--- config.mk ---
export PLATFORM = asap7
export DESIGN_NAME = inst_word_encoder
export DESIGN_NICKNAME = d
export VERILOG_FILES = /design/src/rtl/inst_word_encoder.sv
export SDC_FILE = /design/constraint.sdc
export NUM_CORES = 1
export LEC_CHECK = 0
export BUFFER_PORTS_ARGS = -buffer_cell BUFx2_ASAP7_75t_R
export CORE_ASPECT_RATIO = 1.2
export CORE_MARGIN = 1
export CORE_UTILIZATION = 40
export CORNER = TC
export CTS_CLUSTER_DIAMETER = 50
export DETAILED_ROUTE_END_ITERATION = 10
export PLACE_DENSITY_LB_ADDON = 0.1
export SYNTH_ARGS = -nofsm -noshare
export SYNTH_HDL_FRONTEND = slang
export SYNTH_SLANG_ARGS = --single-unit
--- constraint.sdc ---
# times in ps, capacitances in fF
create_clock -name clk -period 310 [get_ports clk]
set_input_delay 31 -clock clk [delete_from_list [all_inputs] [get_ports clk]]
set_output_delay 31 -clock clk [all_outputs]
set_load 2 [all_outputs]
--- src/rtl/inst_word_encoder.sv ---
// Sequential TSC 16-bit instruction encoder: descriptors in, packed words with addresses out.
// Define INST_ENC_CHECK_EN to enable the sticky illegal-descriptor flag on err.
module inst_word_encoder #(
  parameter int unsigned ADDR_W    = 16,
  parameter int unsigned BASE_ADDR = 0
) (
  input  logic              clk,
  input  logic              reset_n,
  input  logic              start,
  input  logic              req_valid,
  output logic              req_ready,
  input  logic [2:0]        req_type,
  input  logic [3:0]        req_sel,
  input  logic [1:0]        req_rs,
  input  logic [1:0]        req_rt,
  input  logic [1:0]        req_rd,
  input  logic [11:0]       req_imm,
  input  logic              req_last,
  output logic              out_valid,
  input  logic              out_ready,
  output logic [15:0]       out_word,
  output logic [ADDR_W-1:0] out_addr,
  output logic              busy,
  output logic              done,
  output logic              err
);

  typedef enum logic [1:0] {
    S_IDLE = 2'd0,
    S_RUN  = 2'd1,
    S_DONE = 2'd2
  } state_t;

  localparam logic [15:0]       WORD_NOP = 16'hF03F;
  localparam logic [ADDR_W-1:0] BASE     = ADDR_W'(BASE_ADDR);

  state_t              state_q, state_d;
  logic                out_valid_q, out_valid_d;
  logic [15:0]         out_word_q, out_word_d;
  logic [ADDR_W-1:0]   out_addr_q, out_addr_d;
  logic                last_q, last_d;
  logic [15:0]         raw_word, enc_word;
  logic                enc_legal;
  logic                accept, emit;

  always_comb begin
    raw_word  = WORD_NOP;
    enc_legal = 1'b1;
    case (req_type)
      3'd0: begin
        // Unary ALU ops (NOT, TCP, SHL, SHR) carry no rt operand.
        if (req_sel < 4'd4)
          raw_word = {4'hF, req_rs, req_rt, req_rd, 3'b000, req_sel[2:0]};
        else if (req_sel < 4'd8)
          raw_word = {4'hF, req_rs, 2'b00, req_rd, 3'b000, req_sel[2:0]};
        else if (req_sel == 4'd8)
          raw_word = {4'h4, req_rs, req_rt, req_imm[7:0]};
        else if (req_sel == 4'd9)
          raw_word = {4'h5, req_rs, req_rt, req_imm[7:0]};
        else
          enc_legal = 1'b0;
      end
      3'd1: begin
        if (req_sel == 4'd0)
          raw_word = {4'h7, req_rs, req_rt, req_imm[7:0]};
        else if (req_sel == 4'd1)
          raw_word = {4'h6, 2'b00, req_rt, req_imm[7:0]};
        else
          enc_legal = 1'b0;
      end
      3'd2: begin
        if (req_sel == 4'd0)
          raw_word = {4'h8, req_rs, req_rt, req_imm[7:0]};
        else
          enc_legal = 1'b0;
      end
      3'd3: begin
        if (req_sel < 4'd4)
          raw_word = {2'b00, req_sel[1:0], req_rs, req_rt, req_imm[7:0]};
        else
          enc_legal = 1'b0;
      end
      3'd4: begin
        case (req_sel)
          4'd0:    raw_word = {4'h9, req_imm};
          4'd1:    raw_word = {4'hA, req_imm};
          4'd2:    raw_word = {4'hF, req_rs, 4'b0000, 6'd25};
          4'd3:    raw_word = {4'hF, req_rs, 4'b0000, 6'd26};
          default: enc_legal = 1'b0;
        endcase
      end
      3'd5: begin
        if (req_sel == 4'd0)
          raw_word = {4'hF, req_rs, 4'b0000, 6'd28};
        else
          enc_legal = 1'b0;
      end
      3'd6: begin
        if (req_sel == 4'd0)
          raw_word = WORD_NOP;
        else if (req_sel == 4'd1)
          raw_word = {4'hF, 6'b000000, 6'd29};
        else
          enc_legal = 1'b0;
      end
      default: enc_legal = 1'b0;
    endcase
    enc_word = enc_legal ? raw_word : WORD_NOP;
  end

  // Once the last descriptor is held in the output stage nothing more may enter.
  assign req_ready = (state_q == S_RUN) && !(out_valid_q && last_q) &&
                     (!out_valid_q || out_ready);
  assign accept    = req_valid && req_ready;
  assign emit      = out_valid_q && out_ready;

  always_comb begin
    state_d     = state_q;
    out_valid_d = out_valid_q;
    out_word_d  = out_word_q;
    out_addr_d  = out_addr_q;
    last_d      = last_q;
    case (state_q)
      S_IDLE, S_DONE: begin
        if (start) begin
          state_d    = S_RUN;
          out_addr_d = BASE;
          last_d     = 1'b0;
        end
      end
      S_RUN: begin
        if (emit && last_q) state_d = S_DONE;
      end
      default: state_d = S_IDLE;
    endcase
    if (emit) begin
      out_valid_d = 1'b0;
      out_addr_d  = out_addr_q + ADDR_W'(1);
    end
    if (accept) begin
      out_valid_d = 1'b1;
      out_word_d  = enc_word;
      last_d      = req_last;
    end
  end

  always_ff @(posedge clk) begin
    if (!reset_n) begin
      state_q     <= S_IDLE;
      out_valid_q <= 1'b0;
      out_word_q  <= '0;
      out_addr_q  <= BASE;
      last_q      <= 1'b0;
    end else begin
      state_q     <= state_d;
      out_valid_q <= out_valid_d;
      out_word_q  <= out_word_d;
      out_addr_q  <= out_addr_d;
      last_q      <= last_d;
    end
  end

`ifdef INST_ENC_CHECK_EN
  logic err_q;
  always_ff @(posedge clk) begin
    if (!reset_n)
      err_q <= 1'b0;
    else if (start && (state_q != S_RUN))
      err_q <= 1'b0;
    else if (accept && !enc_legal)
      err_q <= 1'b1;
  end
  assign err = err_q;
`else
  assign err = 1'b0;
`endif

  assign out_valid = out_valid_q;
  assign out_word  = out_word_q;
  assign out_addr  = out_addr_q;
  assign busy      = (state_q == S_RUN);
  assign done      = (state_q == S_DONE);

endmodule

# After elaboration in Yosys (flattened, before gate mapping)
# Cells that the tools add are included.
# totals
ff_bits,36
elab_cells,82
# classes
n_addsub,1
order_cmp,2
n_eq_ne,15
n_mux,35
reduce_logical,24
# op_table
op,count
16-bit two-way mux,11
16-bit case mux with 7 select lines,1
15-bit case mux with 4 select lines,1
"16-bit by 1-bit adder with 16-bit output, second input constant",1
15-bit two-way mux,1
1-bit two-way mux,14
12-bit two-way mux,1
6-bit two-way mux,2
2-bit nonzero test,5
"3-bit equality test, second input constant",3
"4-bit by 2-bit equality test with 1-bit output, second input constant",2
"4-bit equality test, second input constant",2
"3-bit by 2-bit equality test with 1-bit output, second input constant",2
1-bit logical AND,6
2-bit AND reduction,3
2-bit OR reduction,3
1-bit case mux with 5 select lines,1
"4-bit by 1-bit equality test with 1-bit output, second input constant",1
4-bit logical NOT,1
"4-bit by 3-bit < comparator with 1-bit output, second input constant",1
"4-bit < comparator, second input constant",1
2-bit two-way mux,2
2-bit case mux with 2 select lines,1
4-bit OR reduction,1
9 further kinds,10

# Depth between registers and ports, before layout
# Gate-level depths: netlist of run 1.
# logic_depth
depth_word,7
ltp_mapped,7
depth_no_buf,5

# Worst setup path before layout of run 1
# OpenSTA, ideal clock, no wires.
# synth_path
kind,register to register
from,register out_addr_q[0] (netlist: out_addr[0])
to,register out_addr_q[12] (netlist: out_addr[12])
setup_time_ps,5.7
arrival_time_ps,272.4
required_time_ps,304.3
setup_slack_ps,31.9
stages_incl_launch_ff,7
n_path_buf,1
period_less_slack_ps,278.1
cell_sequence,DFFHQNx1 > OR4x2 > OR4x1 > BUFx6f > OR3x1 > OA211x2 > OA21x2
# synth_between
elab_chain_len,2
# synth_lines
item,line_no,source
"start, declared",40,"logic [ADDR_W-1:0] out_addr_q, out_addr_d;"
"start signal, assigned",158,out_addr_q <= out_addr_d;
16-bit by 1-bit adder with 16-bit output,138,out_addr_d = out_addr_q + ADDR_W'(1);
16-bit two-way mux,136,if (emit) begin
# No other way between the ends.
# A chain may end at the register's enable or synchronous reset.

# Worst setup path in the final report of run 1
# Same ends and word-level chain as after synthesis.

==> results of run 1 <==
[worst min-delay path: stages]
cell	delay (ps)
BUFx2	15
AO32x1	18
AO21x1	17
[layer usage]
metal / up-vias / part of all wire / wire (um) / global-route usage
M7: - / 0 / 0 / 0
M6: 0 / 0 / 0 / 0
M5: 0 / 0.048 / 42 / 0.0330
M4: 43 / 0.059 / 52 / 0.0205
M3: 170 / 0.53 / 460 / 0.169
M2: 1694 / 0.37 / 321 / 0.158
M1: 1293 / - / - / -
[flip-flops by register name, indices dropped and copies added (netlist names)]
signal	cells
out_addr	16
last_q	1
out_valid	1
out_word	16
state_q	2
[synth_stat cells (all sizes together)]
cell,n
INV,48
DFFHQN,36
OA21,35
BUF,24
AO21,23
OR3,22
AND2,21
AND3,17
OA211,16
NOR2,14
OR4,11
AO221,9
NAND2,9
OR2,8
AO32,7
AND4,6
AOI21,6
NOR3,4
OAI21,4
OA22,3
AO22,2
OR5,2
XNOR2,2
XOR2,2
AOI211,1
OAI22,1
TIELO,1
[worst paths after layout]
check                            startpoint                         to  slack (ps)  cells after the start
setup reg to reg   out_addr[0]$_SDFFE_PN0P_  out_addr[12]$_SDFFE_PN0P_          24                      5
setup / recovery   out_addr[0]$_SDFFE_PN0P_  out_addr[12]$_SDFFE_PN0P_          24                      5
hold / removal                    req_rd[1]   out_word[7]$_SDFFE_PN0P_           9                      3
hold reg to reg   out_addr[14]$_SDFFE_PN0P_  out_addr[14]$_SDFFE_PN0P_          70                      2
[cell families after synthesis]
group           count (synthesis)  synth area share
compound gates                107             0.314
xor+xnor                        4            0.0171
flops                          36             0.280
buf+inv                        72             0.105
simple gates                  114             0.283
other cells                     1           0.00117
[stage by stage]
step	hold WS (ps)	instance area [sq um]	utilization	power (uW)	worst slack, ps
6_report	8.52	44.7	0.495	330	23.9
5_1_grt	3.15	44.7	0.495	341	16.9
4_1_cts	6.40	44.7	0.495	332	25.2
3_5_place_dp	56.2	43.6	0.483	227	24.9
3_3_place_gp	56.2	43.6	0.483	227	26.5
2_1_floorplan	39.2	37.5	-	210	31.9
[final cells by class]
class	instances	area [sq um]
Tie cell	1	0.0437
Multi-Input combinational cell	225	23.0
Timing Repair Buffer	78	5.83
Inverter	48	2.10
Tap cell	76	2.22
Fill cell	536	45.6
Clock buffer	7	1.01
Sequential cell	36	10.5
[report_power, final]
group / switching, uW / internal, uW
Sequential: 2.00 / 142
Combinational: 40.2 / 36.6
Clock: 47.4 / 61.8
==> summary.txt, run 1 <==
largest net degree at the start of global routing: 33
status: completed
Worst Setup Start Kind: flip-flop
max frequency: 3500 MHz
Mean Syn Cell Area: 0.112 sq um
Initial Util: 0.415
number of nets in the layout: 426
RSZ-0062 raised after global routing: no
Yosys cell types: 31
clock tree sinks: 36
I/O pin cnt: 68
DIE HEIGHT: 12.6 um
H-tree depth: 2
DP Cell Count: 462
CP max FO: 5
Pwr Density: 7390 nW/um^2
Post-Route WL: 876 um
global placer's final weighted congestion: 0.520
share of the synthesized area in the top cell type: 0.280
commonest non-fill, non-tap cell in the layout: BUFx2
Port Buffers: 66
Syn Std Cell Area: 37.5 sq um
WS Path Type: reg2reg
share of cells above drive strength 1: 0.441
worst path arrival time: 338 ps
Critical Path Max Stage Delay: 70 ps
Clk Latency, worst-skew pair: 54 ps
critical path data required time: 362 ps
setup TNS: 0 ps
wire per inst: 1.86 um
die width: 10.8 um
critical path's slowest cell: DFFHQNx1
Worst Skew: 5.38 ps
drt pass-1 iters: 3
Peak VDD IR: 3900 uV
first-pass GRT wire length: 1.42 mm
Antenna diodes: 0
Max-slew headroom: 0.656
critical path cell sequence: OR4x2, OR4x1, OR3x1, OA211x2, OA21x2
Finished Layout Cells: 471
CTS clk-pin slew, worst paths: 35 ps
Tcrit/Tclk final: 0.923
synthesis-to-finish area growth: 19.2%
Tightest Pin Transition: 110 ps
Final Slew Violations: 0
die area: 137 sq um
Cell Rows: 38
crit path buf inv count: 0
Initial DRC Count: 127
post-synthesis net count: 365
Final HPWL DP: 691 um
Longest Clk Path Bufs: 2
hold buffer count at cts: 2
residual DRC count: 0
Worst Hold Class: in2reg
area leader, netlist: DFFHQNx1
number of max-cap violations: 0
total global-route track usage: 0.0786
Tmin final: 286 ps
vias in the first global route: 3062
most frequent cells in the layout: BUFx2 (73), INVx1 (48), DFFHQNx1 (36)
Top delay family on crit path: simple AND/OR/NAND/NOR gates
Fin. Hold Viols: 0
# Post-CTS Setup Buffers: 0
main area contributors after synthesis: DFFHQNx1 (28%), OA21x2 (9.5%), INVx1 (5.6%)
vias per inst: 6.79
total number of vias: 3200
CTS Buf Count: 5
CP endpoint kind: flip-flop
Core Box Area: 90.3 sq um
final setup vio count: 0
TritonCTS clock tree: built
synth warn: 1
total grt overflow: 0
Leakage: 0.0415 uW
sequential fraction of the synthesis area: 0.280
clk root buf: BUFx2
post_cts resized: 0
Yosys reg bits: 36
Final ANT Viol Nets: 0
Syn Inst Count: 334
No activity file was read; power rests on OpenSTA's default activity.
==> run 2: changes to the inputs <==
CELL_PAD_IN_SITES_DETAIL_PLACEMENT = 0   (was unset)
CELL_PAD_IN_SITES_GLOBAL_PLACEMENT = 2   (was unset)
CORE_MARGIN = 2   (was 1)
CORE_UTILIZATION = 33   (was 40)
==> run 2 against run 1 <==
Die area increased by 58%; worst setup slack got worse by 5.4 ps; wire length rose by 18%; utilization decreased by 8.5 points; largest power group unchanged.
==> summary.txt, run 2 (synthesized netlist as in run 1, its figures left out) <==
Worst Hold Class: in2reg
reg2reg end: out_addr[12]$_SDFFE_PN0P_
FF-to-FF path depth: 5
Final ANT Viol Nets: 0
setup TNS: 0 ps
total grt overflow: 0
Post-Route WL: 1.03 mm
Worst Skew: 2.86 ps
critical path cell sequence: OR4x2, OR4x1, OR3x1, OA211x2, OA21x2
worst path arrival time: 344 ps
CP max FO: 6
Core Box Area: 110 sq um
Final Cell Area: 45.0 sq um
placed cell area: 44.1 sq um
reg2reg start: out_addr[1]$_SDFFE_PN0P_
RSZ-0062 raised after global routing: no
worst hold slack: 10.6 ps
Initial Util: 0.342
R2R setup slack: 19 ps
CP endpoint kind: flip-flop
die area: 215 sq um
largest net degree at the start of global routing: 33
crit path to: out_addr[12]$_SDFFE_PN0P_
synthesis-to-finish area growth: 19.9%
Leakage: 0.0414 uW
TritonCTS clock tree: built
Comb pwr share: 0.254
critical path's slowest cell: DFFHQNx1
CTS Buf Count: 5
Critical Path Max Stage Delay: 64 ps
max frequency: 3430 MHz
Pwr Density: 6900 nW/um^2
clk root buf: BUFx4
WS Path Type: reg2reg
Final HPWL DP: 837 um
Final Slew Violations: 0
share of cells above drive strength 1: 0.446
total number of vias: 3205
CTS clk-pin slew, worst paths: 22 ps
Longest Clk Path Bufs: 2
total global-route track usage: 0.0567
Fin. Hold Viols: 0
dpl ws: 23.3 ps
critical path data required time: 362 ps
Port Buffers: 66
Flop pwr share: 0.466
first-pass GRT wire length: 1.58 mm
post_cts resized: 0
Max-slew headroom: 0.653
Tmin final: 291 ps
residual DRC count: 0
drt pass-1 iters: 4
Tcrit/Tclk final: 0.940
Sw Share: 0.286
Antenna diodes: 0
Peak VDD IR: 2290 uV
die width: 13.7 um
vias in the first global route: 2937
Cell Rows: 42
H-tree depth: 2
Tightest Pin Transition: 111 ps
clock tree sinks: 36
I/O pin cnt: 68
wire per inst: 2.13 um
Final WS setup: 18.5 ps
number of max-cap violations: 0
final setup vio count: 0
global placer's final weighted congestion: 0.519
final core utilization: 0.410
# Post-CTS Setup Buffers: 0
clock power share: 0.281
commonest non-fill, non-tap cell in the layout: BUFx2
DIE HEIGHT: 15.7 um
Initial DRC Count: 82
Worst setup startpoint: out_addr[1]$_SDFFE_PN0P_
sw power: 88.9 uW
status: completed
Clk Latency, worst-skew pair: 56 ps
Worst Setup Start Kind: flip-flop
hold buffer count at cts: 2
min-delay src: req_last
Int Power: 221 uW
most frequent cells in the layout: BUFx2 (70), INVx1 (48), DFFHQNx1 (36)
vias per inst: 6.64
number of nets in the layout: 429
run 2: cell count changes in the layout (fill, tap and decap cells not counted):
cell    previous run  this run
BUFx4f             0         1
BUFx10             1         0
BUFx3             10        13
BUFx24             1         0
BUFx2             73        70
BUFx4              0         5
run 2: metrics by stage:
| step | total power [uW] | cells |
|---|---|---|
| global placement | 229 | 473 |
| floorplan | 210 | 334 |
| finish | 310 | 483 |
| detailed placement | 229 | 473 |
| global route | 321 | 483 |
| CTS | 313 | 483 |
run 2: how the worst min path moves through the flow:
stage / endpoint / slack, ps / depth (start not counted)
finish: last_q$_SDFFE_PN0P_ / 11 / 3
global placement: out_word[6]$_SDFFE_PN0P_ / 56 / 2
global route: out_word[6]$_SDFFE_PN0P_ / 6 / 3
floorplan: out_word[6]$_SDFFE_PN0P_ / 39 / 1
detailed placement: out_word[7]$_SDFFE_PN0P_ / 57 / 2
CTS: out_word[6]$_SDFFE_PN0P_ / 8 / 3
run 2: area by class of cell:
class | instances | area, sq um
Sequential cell | 36 | 10.5
Tie cell | 1 | 0.0437
Tap cell | 84 | 2.45
Fill cell | 618 | 64.6
Multi-Input combinational cell | 225 | 23.0
Timing Repair Buffer | 81 | 6.09
Clock buffer | 8 | 0.773
Inverter | 48 | 2.10
run 2: worst max-delay path: cells and delay by family, from the launching register on:
| kind | cells | cell delay [ps] |
|---|---|---|
| and+or+nand+nor | 3 | 160 |
| AOI/OAI and AO/OA | 2 | 63 |
| DFF | 1 | 64 |
run 2: metal layers:
layer  GRT usage  up-vias  wire length (um)  share of wire
M3         0.125      153               545           0.53
M2         0.110     1706               373           0.36
M5        0.0228        0                54          0.052
M4        0.0149       46                57          0.055
M7             0        -                 0              0
M6             0        0                 0              0
M1             -     1300                 -              -
run 2: power by group through the flow:
stage	sequential (uW)	combinational (uW)	clock (uW)
after CTS	145	79.4	89.5
final	145	78.7	87.1
after detailed placement	150	78.8	0
after global placement	150	79.0	0
after floorplan	150	59.6	0
after global routing	145	82.9	93.3
